File: src/rtl/video_bar_pattern_gen_if.sv
// AXI4-Stream video bundle carried between the colour-bar source and its sink.
// The master side drives the beat; the slave side drives tready only.
interface video_bar_pattern_gen_if;
  logic        tready;
  logic        tvalid;
  logic [31:0] tdata;
  logic        tuser;
  logic        tlast;
  logic [3:0]  tkeep;
  logic [3:0]  tstrb;
  logic        tid;
  logic        tdest;

  modport master (
    input  tready,
    output tvalid, tdata, tuser, tlast, tkeep, tstrb, tid, tdest
  );

  modport slave (
    output tready,
    input  tvalid, tdata, tuser, tlast, tkeep, tstrb, tid, tdest
  );
endinterface

File: src/rtl/video_bar_pattern_gen.sv
// Free-running colour-bar video source on AXI4-Stream, one pixel per beat.
// A raster of (x, y) counters walks active pixels and blanking; the beat is
// decoded straight from the registered counters, so there is no pipeline
// latency and a stalled beat holds its data until the sink takes it.
module video_bar_pattern_gen #(
  parameter int unsigned X_ACTIVE   = 1920,
  parameter int unsigned X_BLANKING = 280,
  parameter int unsigned Y_ACTIVE   = 1080,
  parameter int unsigned Y_BLANKING = 45,
  parameter int unsigned PX_WIDTH   = 10
) (
  input  logic                    clk_i,
  input  logic                    rst_n_i,
  video_bar_pattern_gen_if.master video
);

  localparam int unsigned X_TOTAL = X_ACTIVE + X_BLANKING;
  localparam int unsigned Y_TOTAL = Y_ACTIVE + Y_BLANKING;
  localparam int unsigned XW      = $clog2(X_TOTAL);
  localparam int unsigned YW      = $clog2(Y_TOTAL);
  localparam int unsigned BAR_W   = X_ACTIVE / 8;

  localparam logic [XW-1:0] X_ACT_END = XW'(X_ACTIVE);
  localparam logic [XW-1:0] X_ACT_LST = XW'(X_ACTIVE - 1);
  localparam logic [XW-1:0] X_END     = XW'(X_TOTAL - 1);
  localparam logic [YW-1:0] Y_ACT_END = YW'(Y_ACTIVE);
  localparam logic [YW-1:0] Y_END     = YW'(Y_TOTAL - 1);

  logic [XW-1:0] x_q, x_d;
  logic [YW-1:0] y_q, y_d;
  logic          run_q, run_d;

  logic          active;
  logic          tvalid;
  logic          advance;
  logic [2:0]    bar_idx;
  logic [2:0]    rgb_on;
  logic [31:0]   pix_data;

  assign active  = (x_q < X_ACT_END) && (y_q < Y_ACT_END);
  assign tvalid  = run_q && active;
  // Active pixels move only on a handshake; blanking free-runs once started.
  assign advance = run_q && (!active || video.tready);

  // Next raster position and the run flag that arms on the first edge after reset.
  always_comb begin
    // NOTE: every output of this block is given a default first so no path
    // leaves it unassigned, which would otherwise infer a latch.
    x_d   = x_q;
    y_d   = y_q;
    run_d = 1'b1;
    if (advance) begin
      if (x_q == X_END) begin
        x_d = '0;
        y_d = (y_q == Y_END) ? '0 : y_q + YW'(1);
      end else begin
        x_d = x_q + XW'(1);
      end
    end
  end

  // Raster state registers; reset parks the stream at (0,0) with output idle.
  always_ff @(posedge clk_i or negedge rst_n_i) begin
    // NOTE: sequential state uses non-blocking assignments so every flop
    // samples its pre-edge inputs regardless of statement order.
    if (!rst_n_i) begin
      x_q   <= '0;
      y_q   <= '0;
      run_q <= 1'b0;
    end else begin
      x_q   <= x_d;
      y_q   <= y_d;
      run_q <= run_d;
    end
  end

  // Bar index from a ladder of comparators; remainder pixels fall into bar 7.
  always_comb begin
    bar_idx = '0;
    for (int k = 1; k < 8; k++) begin
      if (32'(x_q) >= 32'(k) * BAR_W) bar_idx = 3'(k);
    end
  end

  // Which of R, G, B is full scale for each bar, white down to black.
  always_comb begin
    unique case (bar_idx)
      3'd0:    rgb_on = 3'b111; // white
      3'd1:    rgb_on = 3'b110; // yellow
      3'd2:    rgb_on = 3'b011; // cyan
      3'd3:    rgb_on = 3'b010; // green
      3'd4:    rgb_on = 3'b101; // magenta
      3'd5:    rgb_on = 3'b100; // red
      3'd6:    rgb_on = 3'b001; // blue
      default: rgb_on = 3'b000; // black
    endcase
  end

  // Pack R,G,B contiguously from bit 0; the bus reads zero whenever idle.
  always_comb begin
    pix_data = '0;
    if (tvalid) begin
      pix_data[3*PX_WIDTH-1 -: PX_WIDTH] = {PX_WIDTH{rgb_on[2]}};
      pix_data[2*PX_WIDTH-1 -: PX_WIDTH] = {PX_WIDTH{rgb_on[1]}};
      pix_data[PX_WIDTH-1:0]             = {PX_WIDTH{rgb_on[0]}};
    end
  end

  assign video.tvalid = tvalid;
  assign video.tdata  = pix_data;
  assign video.tuser  = tvalid && (x_q == '0) && (y_q == '0);
  assign video.tlast  = tvalid && (x_q == X_ACT_LST);
  assign video.tkeep  = 4'hF;
  assign video.tstrb  = 4'hF;
  assign video.tid    = 1'b0;
  assign video.tdest  = 1'b0;

endmodule

File: src/flat_wrapper.sv
// flat-port wrapper written by rule: the top's interface ports become plain ports
module video_bar_pattern_gen_flat 
#(
  parameter int unsigned X_ACTIVE   = 1920,
  parameter int unsigned X_BLANKING = 280,
  parameter int unsigned Y_ACTIVE   = 1080,
  parameter int unsigned Y_BLANKING = 45,
  parameter int unsigned PX_WIDTH   = 10
)
  (clk_i, rst_n_i, video_tready, video_tvalid, video_tdata, video_tuser, video_tlast, video_tkeep, video_tstrb, video_tid, video_tdest);
  video_bar_pattern_gen_if video_i ();
  input  logic clk_i;
  input  logic rst_n_i;
  input wire logic [$bits(video_i.tready)-1:0] video_tready;
  output wire logic [$bits(video_i.tvalid)-1:0] video_tvalid;
  output wire logic [$bits(video_i.tdata)-1:0] video_tdata;
  output wire logic [$bits(video_i.tuser)-1:0] video_tuser;
  output wire logic [$bits(video_i.tlast)-1:0] video_tlast;
  output wire logic [$bits(video_i.tkeep)-1:0] video_tkeep;
  output wire logic [$bits(video_i.tstrb)-1:0] video_tstrb;
  output wire logic [$bits(video_i.tid)-1:0] video_tid;
  output wire logic [$bits(video_i.tdest)-1:0] video_tdest;
  assign video_i.tready = video_tready;
  assign video_tvalid = video_i.tvalid;
  assign video_tdata = video_i.tdata;
  assign video_tuser = video_i.tuser;
  assign video_tlast = video_i.tlast;
  assign video_tkeep = video_i.tkeep;
  assign video_tstrb = video_i.tstrb;
  assign video_tid = video_i.tid;
  assign video_tdest = video_i.tdest;
  video_bar_pattern_gen #(.X_ACTIVE(X_ACTIVE), .X_BLANKING(X_BLANKING), .Y_ACTIVE(Y_ACTIVE), .Y_BLANKING(Y_BLANKING), .PX_WIDTH(PX_WIDTH)) u_core (.clk_i(clk_i), .rst_n_i(rst_n_i), .video(video_i));
endmodule
File: config.mk
export PLATFORM = ihp-sg13g2
export DESIGN_NAME = video_bar_pattern_gen_flat
export DESIGN_NICKNAME = d
export VERILOG_FILES = /design/src/rtl/video_bar_pattern_gen_if.sv /design/src/rtl/video_bar_pattern_gen.sv /design/src/flat_wrapper.sv
export SDC_FILE = /design/constraint.sdc
export NUM_CORES = 1
export LEC_CHECK = 0
export BUFFER_PORTS_ARGS = -buffer_cell sg13g2_buf_1
export CELL_PAD_IN_SITES_DETAIL_PLACEMENT = 0
export CELL_PAD_IN_SITES_GLOBAL_PLACEMENT = 1
export CORE_ASPECT_RATIO = 0.7
export CORE_MARGIN = 20
export CORE_UTILIZATION = 41
export CTS_BUF_LIST = sg13g2_buf_4
export CTS_CLUSTER_SIZE = 8
export DETAILED_ROUTE_END_ITERATION = 10
export PLACE_DENSITY = 0.9
export SLEW_MARGIN = 40
export SYNTH_ARGS = -nofsm -noshare
export SYNTH_HDL_FRONTEND = slang
export SYNTH_SLANG_ARGS = --single-unit
File: constraint.sdc
create_clock -name clk_i -period 1.97 [get_ports clk_i]
set_input_delay 0.394 -clock clk_i [delete_from_list [all_inputs] [get_ports clk_i]]
set_output_delay 0.394 -clock clk_i [all_outputs]
set_load 0.01 [all_outputs]
==> results.py, run 1 <==
metrics = {
    "min_path": {
        "min_path_type": "reg2reg",
        "hp-start": "u_core.x_q[10]",
    },
    "drt": {
        "detailroute.via_count": 1433,
        "route.metal3.wl_mm": 2.48,
        "wirelength_mm": 5.53,
        "dr.pass1.iters": 4,
        "wl_metal4_um": 149,
        "first_iter_violations": 115,
        "wl_metal2_mm": 2.90,
        "drc": 0,
        "viasPerCell": 6.26,
        "ant_nets": 0,
        "wire_per_inst_um": 24.2,
    },
    "clocking": {
        "htreeDepth": 2,
        "clkSlewWorstSetupHoldPaths_ns": 0.04,
        "cts.sinks": 24,
        "clk_path_buf_depth": 2,
        "cts_root_buffer": "buf_4",
        "cts_tree": "built",
        "clkLatencyLatePin_ns": 0.20,
        "cts_made_buffers": 5,
    },
    "global_route": {
        "gr-usage-all-layers_pct": 4.94,
        "grt_pass1_vias": 1465,
        "grt_max_degree": 9,
        "grt_overflow": 0,
        "grt_pass1_wl_mm": 8.76,
        "antenna_found_initial": 0,
    },
    "floorplan": {
        "nWellTaps": 0,
        "coreArea_mm2": 0.00696,
        "die_w_um": 142,
        "ios": 48,
        "rows": 18,
        "die_h_um": 112,
        "design.die.area_mm2": 0.0159,
        "start_util_pct": 43.3,
    },
    "yosys": {
        "ys_seq_elements": 24,
        "netlist.area_leader.share_pct": 39.0,
        "yosys.area.top_type": "dfrbpq_1",
        "synth_cell_type_count": 33,
        "synth.area.top_cells": "dfrbpq_1 (39%), buf_1 (11%), xnor2_1 (6.7%)",
        "yosys_warnings": 1,
        "syn_area_per_cell_um2": 14.6,
        "syn_inst": 207,
        "ys_seq_area_share_pct": 39.0,
        "syn-cell-area_mm2": 0.00301,
    },
    "placement": {
        "io_buffers": 35,
        "dpl.hpwl_mm": 4.35,
        "dp_cells": 222,
        "gp_congestion": 0.505,
    },
    "setup_path": {
        "cp-startpoint": "u_core.x_q[7]",
        "worstPathMaxFanout": 8,
        "rr_worst_depth": 6,
        "path_common_cell": "buf_1",
        "crit_type": "reg2out",
        "rr_endpoint": "u_core.y_q[4]",
        "crit_buf_inv": 4,
        "crit_path_end_kind": "output pin",
        "r2r-start": "u_core.x_q[9]",
        "max_stage_delay_ns": 0.26,
        "crit_cells": 8,
        "critPathSlowestCell": "dfrbpq_1",
        "cp_cell_sequence": "buf_1, nand4_1, buf_1, nand3_1, a22oi_1, nor3_1, buf_2, buf_1",
        "crit_required_ns": 1.58,
        "critPathLaunchType": "register",
        "path_delay_family": "buffers and inverters",
        "cp.arrival_ns": 1.44,
        "endpoint": "video_tdata[28]",
        "r2r_setup_slack_ns": 0.48,
    },
    "layout": {
        "nets": 234,
        "layout_commonest_cell": "buf_1",
        "layout-drive-gt1-share_pct": 4.80,
        "area_growth_pct": 5.18,
        "diodes": 0,
        "final_cell_mix": "buf_1 (53), dfrbpq_1 (24), nand3_1 (15), nand4_1 (15), xnor2_1 (14)",
        "final_cells": 229,
    },
    "timing": {
        "fmax_ghz": 0.544,
        "hold_violations": 0,
        "finalSetupViolCount": 0,
        "worstMarginPinSlew_ns": 0.314,
        "fin_crit_ns": 1.84,
        "slew_viol_final": 0,
        "period_share_pct": 93.3,
        "drv_fanout": 0,
        "max-slew-margin-rel_pct": 87.5,
        "finalSetupTns_ns": 0,
        "skew_ns": 0.00336,
    },
    "run_status": {
        "status": "finished, final reports clean",
    },
    "power": {
        "vdd_ir_drop_max_mv": 3.84,
        "p_per_area_mw_per_mm2": 368,
        "p_total_uw": 1160,
        "p_leak_uw": 0.248,
    },
    "flow_run": {
        "maxCapViolCount": 0,
    },
}
## worst min path at each step
stage / to / slack (ns) / cells past startpoint
floorplan: u_core.y_q[1] / 0.28 / 1
detailed placement: u_core.x_q[10] / 0.29 / 1
finish: u_core.x_q[10] / 0.30 / 1
CTS: u_core.x_q[10] / 0.30 / 1
global placement: u_core.x_q[10] / 0.29 / 1
global route: u_core.x_q[10] / 0.31 / 1
## power by group
part           total (uW)  internal (uW)  switching (uW)
Clock                 196           93.6             102
Combinational         153           77.4            75.7
Sequential            816            745            70.3
## synthesized netlist by cell type, drive strengths merged
cell type	n
a21oi	3
nand3	15
and4	3
nor4	10
nand4	15
nand2	10
nand2b	2
inv	8
or3	1
nor3	7
tielo	1
or4	1
buf	48
a21o	3
or2	2
o21ai	7
nand3b	4
dfrbpq	24
nor2	11
a22oi	1
mux2	8
and3	1
tiehi	1
and2	6
xnor2	14
a221oi	1
## layer usage
metal / up-vias / share of wire (%) / GRT usage (%)
Metal3: 38 / 45 / 8.16
Metal1: 736 / - / -
Metal5: - / 0 / 0
Metal4: 0 / 2.7 / 0
Metal2: 659 / 52 / 12.1
## state kept, by name, summed over array words and instances (netlist names)
signal,flops
u_core.run_q,1
u_core.y_q,11
u_core.x_q,12
## worst register-to-register path, stage delays in order, from the launching register on
cell and delay [ns]:
dfrbpq_1 0.22, buf_1 0.14, or4_1 0.27, nor4_2 0.26, buf_1 0.23, nand4_1 0.16, xnor2_1 0.11
## repair_timing
| item | CTS | global route |
|---|---|---|
| resized for setup | 0 | 3 |
| endpoints found under the setup margin | 0 | 16 |
| setup buffers | 0 | 2 |
| hold buffers | 0 | 0 |
## final cells by class
cell class	count	area, um2
Tie cell	13	94.3
Clock buffer	5	72.6
Sequential cell	24	1180
Multi-Input combinational cell	125	1390
Inverter	8	43.5
Timing Repair Buffer	54	394
Fill cell	426	3790
## metrics by stage
stage | setup slack (ns) | hold WS [ns] | area, um2 | util, %
2_1_floorplan | 0.288 | 0.280 | 3090 | -
3_3_place_gp | 0.360 | 0.291 | 3060 | 43.9
3_5_place_dp | 0.329 | 0.291 | 3060 | 43.9
4_1_cts | 0.104 | 0.303 | 3130 | 45.0
5_1_grt | -0.0401 | 0.310 | 3170 | 45.5
6_report | 0.133 | 0.298 | 3170 | 45.5
## cell families (layout without fill, tap and decap cells)
logic type,count (synthesis),after routing,synth area share [%]
flip-flops,24,24,39.0
multiplexers,8,8,4.88
XOR/XNOR,14,14,6.75
AND/OR/NAND/NOR,88,88,28.6
AO/OA/AOI/OAI,15,15,5.12
other,2,13,0.482
buffers and inverters,56,67,15.1
(Power assumes the default switching activity.)
==> inputs of run 2 (changes only) <==
ABC_AREA = 1   (was not set)
PLACE_DENSITY = 0.91   (was 0.9)
REMOVE_ABC_BUFFERS = 1   (was not set)
==> run 2 against run 1 <==
  * Die area is 5.3% higher
  * Largest cell class unchanged
  * Setup slack better by 0.073 ns
  * Design area is 7.1% higher
  * Critical path type unchanged
==> results.py, run 2 <==
metrics = {
    "drt": {
        "drc": 0,
        "viasPerCell": 5.33,
        "wire_per_inst_um": 21.1,
        "dr.pass1.iters": 4,
        "first_iter_violations": 47,
        "ant_nets": 0,
        "detailroute.via_count": 1539,
        "wirelength_mm": 6.11,
    },
    "setup_path": {
        "cp.arrival_ns": 1.37,
        "r2r-start": "u_core.x_q[0]",
        "crit_path_end_kind": "output pin",
        "crit_type": "reg2out",
        "rr_endpoint": "u_core.y_q[9]",
        "rr_worst_depth": 7,
        "critPathLaunchType": "register",
        "crit_required_ns": 1.58,
        "worstPathMaxFanout": 8,
        "r2r_setup_slack_ns": 0.58,
    },
    "timing": {
        "fmax_ghz": 0.567,
        "worstMarginPinSlew_ns": 0.330,
        "finalSetupViolCount": 0,
        "drv_fanout": 0,
        "slew_viol_final": 0,
        "fin_crit_ns": 1.76,
        "hold_violations": 0,
        "max-slew-margin-rel_pct": 86.8,
        "finalSetupTns_ns": 0,
        "rsz0062_at_grt": "false",
        "skew_ns": 0.00604,
        "period_share_pct": 89.6,
    },
    "global_route": {
        "grt_pass1_wl_mm": 9.50,
        "gr-usage-all-layers_pct": 5.04,
        "grt_max_degree": 9,
        "antenna_found_initial": 0,
        "grt_pass1_vias": 1586,
        "grt_overflow": 0,
    },
    "placement": {
        "gp_congestion": 0.529,
        "io_buffers": 35,
        "placed_area_mm2": 0.00331,
        "dpl.hpwl_mm": 5.09,
        "dp_cells": 284,
    },
    "floorplan": {
        "design.die.area_mm2": 0.0167,
        "start_util_pct": 45.0,
        "die_h_um": 114,
        "ios": 48,
        "nWellTaps": 0,
        "coreArea_mm2": 0.00722,
        "rows": 18,
        "die_w_um": 146,
    },
    "clocking": {
        "cts_made_buffers": 5,
        "cts_setup_buffers": 0,
        "clkSlewWorstSetupHoldPaths_ns": 0.04,
        "post_cts_resized": 0,
        "cts_root_buffer": "buf_4",
        "cts.sinks": 24,
        "clk_path_buf_depth": 2,
        "htreeDepth": 2,
        "cts_tree": "built",
        "cts_hold_buf": 0,
        "clkLatencyLatePin_ns": 0.20,
    },
    "layout": {
        "final_cell_mix": "nand2_1 (70), buf_1 (45), inv_1 (25)",
        "layout_commonest_cell": "nand2_1",
        "final_cells": 289,
        "layout-drive-gt1-share_pct": 5.88,
        "nets": 294,
        "diodes": 0,
        "reg_top3": "u_core.x_q x12, u_core.y_q x11, u_core.run_q x1",
        "fin_area_mm2": 0.00339,
        "regMostFlops": "u_core.x_q",
        "largest_reg_flops": 12,
        "area_growth_pct": 4.53,
        "utilization_pct": 47.0,
    },
    "yosys": {
        "syn_area_per_cell_um2": 12.0,
        "ys_seq_area_share_pct": 36.2,
        "ys_seq_elements": 24,
        "yosys.area.top_type": "dfrbpq_1",
        "syn_inst": 270,
        "yosys-top-cells-count": "nand2_1 (71), buf_1 (40), inv_1 (25)",
        "netlist.area_leader.share_pct": 36.2,
        "yosys_warnings": 1,
        "synth.area.top_cells": "dfrbpq_1 (36%), nand2_1 (16%), buf_1 (8.9%)",
        "syn-cell-area_mm2": 0.00325,
        "synth_cell_type_count": 24,
        "ys.flop_type": "dfrbpq_1",
        "synth.most_common_cell": "nand2_1",
    },
    "power": {
        "p_total_uw": 1160,
        "p_leak_uw": 0.244,
        "p_per_area_mw_per_mm2": 342,
        "vdd_ir_drop_max_mv": 3.39,
    },
    "min_path": {
        "hold_path_depth": 1,
        "min_path_type": "reg2reg",
        "hp-start": "u_core.x_q[2]",
        "min_to": "u_core.x_q[2]",
    },
    "run_status": {
        "status": "finished, final reports clean",
    },
    "flow_run": {
        "maxCapViolCount": 0,
    },
}
run 2: changes by cell type after synthesis, moves of 4 or more:
cell and change:
a21oi_1 +8, nor4_1 -4, and2_1 -6, nand2_1 +61, buf_1 -4, mux2_1 -7
nand4_1 -13, inv_1 +17, nand3b_1 -4, nor2_1 +13
run 2: layer usage:
layer | GRT usage, % | part of all wire (%) | wire [um] | vias up
Metal4 | 0 | 0.69 | 42 | 0
Metal2 | 11.5 | 49 | 3000 | 670
Metal3 | 9.01 | 50 | 3070 | 14
Metal5 | 0 | 0 | 0 | -
Metal1 | - | - | - | 855
run 2: metrics by stage:
stage	hold WS [ns]	setup slack [ns]
5_1_grt	0.316	0.00765
3_3_place_gp	0.281	0.366
6_report	0.293	0.205
3_5_place_dp	0.280	0.294
2_1_floorplan	0.266	-0.00133
4_1_cts	0.296	0.0598
run 2: cell families after synthesis:
logic type      Yosys count  synth area share (%)
compound gates           19                  5.31
flops                    24                  36.2
simple gates            140                  35.6
other cells               2                 0.447
buf+inv                  69                  15.3
xor+xnor                 16                  7.15
run 2: where the power goes:
part / switching, uW / internal (uW)
logic: 116 / 68.8
registers: 39.8 / 737
clock network: 106 / 93.7
total: 262 / 900
run 2: layout make-up:
class	count	area, um2
inverters	25	136
tie cells	13	94.3
fillers	467	3820
flip-flops and latches	24	1180
repair buffers	47	345
multi-input cells	175	1570
clock buffers	5	72.6
run 2: worst max-delay path by stage:
stage	startpoint	endpoint
after floorplan	u_core.x_q[9]	video_tdata[20]
after global placement	u_core.x_q[9]	video_tdata[0]
final	u_core.x_q[10]	video_tdata[24]
after global routing	u_core.y_q[6]	video_tdata[22]
after CTS	u_core.x_q[9]	video_tdata[2]
after detailed placement	u_core.x_q[9]	video_tdata[2]
run 2: critical path, cell delays in order, from the launching register on:
cell      delay (ns)
dfrbpq_1        0.24
nand2_1         0.10
nor2_1          0.07
nor2_1          0.09
inv_1           0.06
nor2_1          0.08
nand2_2         0.10
nor3_1          0.15
buf_1           0.16
buf_1           0.12
==> inputs of run 3 (changes only) <==
ABC_AREA = not set   (was 1)
PLACE_DENSITY = 0.9   (was 0.91)
==> run 3 against run 2 <==
  * Clock skew is 0.0015 ns lower
  * Die area is 5.0% lower
  * Final cell count is 21% lower
  * Via count is 14% lower
  * Register-to-register slack worse by 0.08 ns
  * Largest power group unchanged
  * Routed wire length is 9.5% lower
  * Worst hold slack better by 0.018 ns
  * Power is 0.55% lower
  * Count of clock-buffer cells in the layout stayed put
  * Critical path type unchanged
  * Non-clock buffer count is 5 higher
  * Sequential power is 5.5% higher
  * Global-route usage is 0.20 points lower
==> results.py, run 3 (synthesis results as in run 1) <==
metrics = {
    "placement": {
        "gp_congestion": 0.469,
        "pre_cts_ws_ns": 0.309,
        "dpl.hpwl_mm": 4.55,
        "io_buffers": 35,
    },
    "global_route": {
        "grt_max_degree": 9,
        "gr-usage-all-layers_pct": 4.85,
        "grt_overflow": 0,
        "antenna_found_initial": 0,
        "grt_pass1_wl_mm": 8.78,
        "grt_pass1_vias": 1373,
    },
    "setup_path": {
        "crit_type": "reg2out",
        "worstPathMaxFanout": 8,
        "critPathLaunchType": "register",
        "crit_required_ns": 1.58,
        "r2r-start": "u_core.x_q[8]",
        "cp-startpoint": "u_core.y_q[8]",
        "rr_worst_depth": 7,
        "cp.arrival_ns": 1.43,
        "crit_path_end_kind": "output pin",
        "r2r_setup_slack_ns": 0.50,
    },
    "drt": {
        "wirelength_mm": 5.53,
        "ant_nets": 0,
        "first_iter_violations": 61,
        "wire_per_inst_um": 24.3,
        "dr.pass1.iters": 4,
        "detailroute.via_count": 1319,
        "viasPerCell": 5.81,
        "drc": 0,
    },
    "timing": {
        "finalSetupTns_ns": 0,
        "drv_fanout": 0,
        "max-slew-margin-rel_pct": 87.3,
        "skew_ns": 0.00457,
        "fmax_ghz": 0.549,
        "slew_viol_final": 0,
        "rsz0062_at_grt": "false",
        "worstMarginPinSlew_ns": 0.319,
        "finalSetupViolCount": 0,
        "setup_slack_ns": 0.150,
        "fin_crit_ns": 1.82,
        "hold_violations": 0,
        "period_share_pct": 92.4,
    },
    "floorplan": {
        "ios": 48,
        "coreArea_mm2": 0.00696,
        "rows": 18,
        "die_h_um": 112,
        "design.die.area_mm2": 0.0159,
        "nWellTaps": 0,
        "die_w_um": 142,
        "start_util_pct": 43.3,
    },
    "clocking": {
        "clk_path_buf_depth": 2,
        "clkSlewWorstSetupHoldPaths_ns": 0.04,
        "clkLatencyLatePin_ns": 0.19,
        "cts_hold_buf": 0,
        "htreeDepth": 2,
        "post_cts_resized": 0,
        "cts_root_buffer": "buf_4",
        "cts_made_buffers": 5,
        "cts.sinks": 24,
        "cts_tree": "built",
        "cts_setup_buffers": 0,
    },
    "min_path": {
        "min_path_type": "reg2reg",
        "hp-start": "u_core.y_q[4]",
        "hold_path_depth": 1,
    },
    "power": {
        "p_total_uw": 1160,
        "p_per_area_mw_per_mm2": 368,
        "p_leak_uw": 0.249,
        "vdd_ir_drop_max_mv": 2.88,
    },
    "layout": {
        "utilization_pct": 45.2,
        "final_cell_mix": "buf_1 (51), dfrbpq_1 (24), nand3_1 (15), nand4_1 (15), xnor2_1 (14)",
        "reg_top3": "u_core.x_q x12, u_core.y_q x11, u_core.run_q x1",
        "largest_reg_flops": 12,
        "regMostFlops": "u_core.x_q",
        "layout_commonest_cell": "buf_1",
        "layout-drive-gt1-share_pct": 4.41,
        "diodes": 0,
        "area_growth_pct": 4.34,
        "nets": 232,
    },
    "run_status": {
        "status": "finished, final reports clean",
    },
    "flow_run": {
        "maxCapViolCount": 0,
    },
}
-- run 3: worst paths after layout --
| kind | to |
|---|---|
| min reg2reg | u_core.y_q[4] |
| max in group asynchronous | u_core.x_q[8] |
| min in group asynchronous | u_core.y_q[0] |
| max reg2reg | u_core.y_q[4] |
| max | video_tdata[6] |
| min | u_core.y_q[4] |
-- run 3: worst max-delay path, stage by stage, from the launching register on --
cell and delay (ns):
dfrbpq_1 0.22, nor4_1 0.25, nand2_1 0.09, a21o_1 0.20, nor4_2 0.19, buf_1 0.16
buf_1 0.13
-- run 3: report_power, final --
group / switching (uW) / internal [uW] / total, uW
Sequential: 74.6 / 746 / 820
Clock: 93.0 / 93.4 / 187
Combinational: 72.0 / 76.1 / 148
-- run 3: layout make-up --
class / count / area (um2)
inverters: 8 / 43.5
fillers: 424 / 3810
clock buffers: 5 / 72.6
multi-input cells: 125 / 1380
repair buffers: 52 / 379
flip-flops and latches: 24 / 1180
tie cells: 13 / 94.3
-- run 3: per-stage QoR --
step | area (um2) | instances | hold WS, ns
final | 3140 | 227 | 0.311
after global placement | 3060 | 222 | 0.297
after CTS | 3130 | 227 | 0.313
after detailed placement | 3060 | 222 | 0.301
after floorplan | 2680 | 170 | 0.280
after global routing | 3140 | 227 | 0.333
-- run 3: layer usage --
layer | routed length [um] | share of wire, % | vias to the layer above | GRT usage [%]
Metal5 | 0 | 0 | - | 0
Metal2 | 3060 | 55 | 573 | 11.5
Metal4 | 78 | 1.4 | 0 | 0
Metal3 | 2380 | 43 | 18 | 8.23
Metal1 | - | - | 728 | -
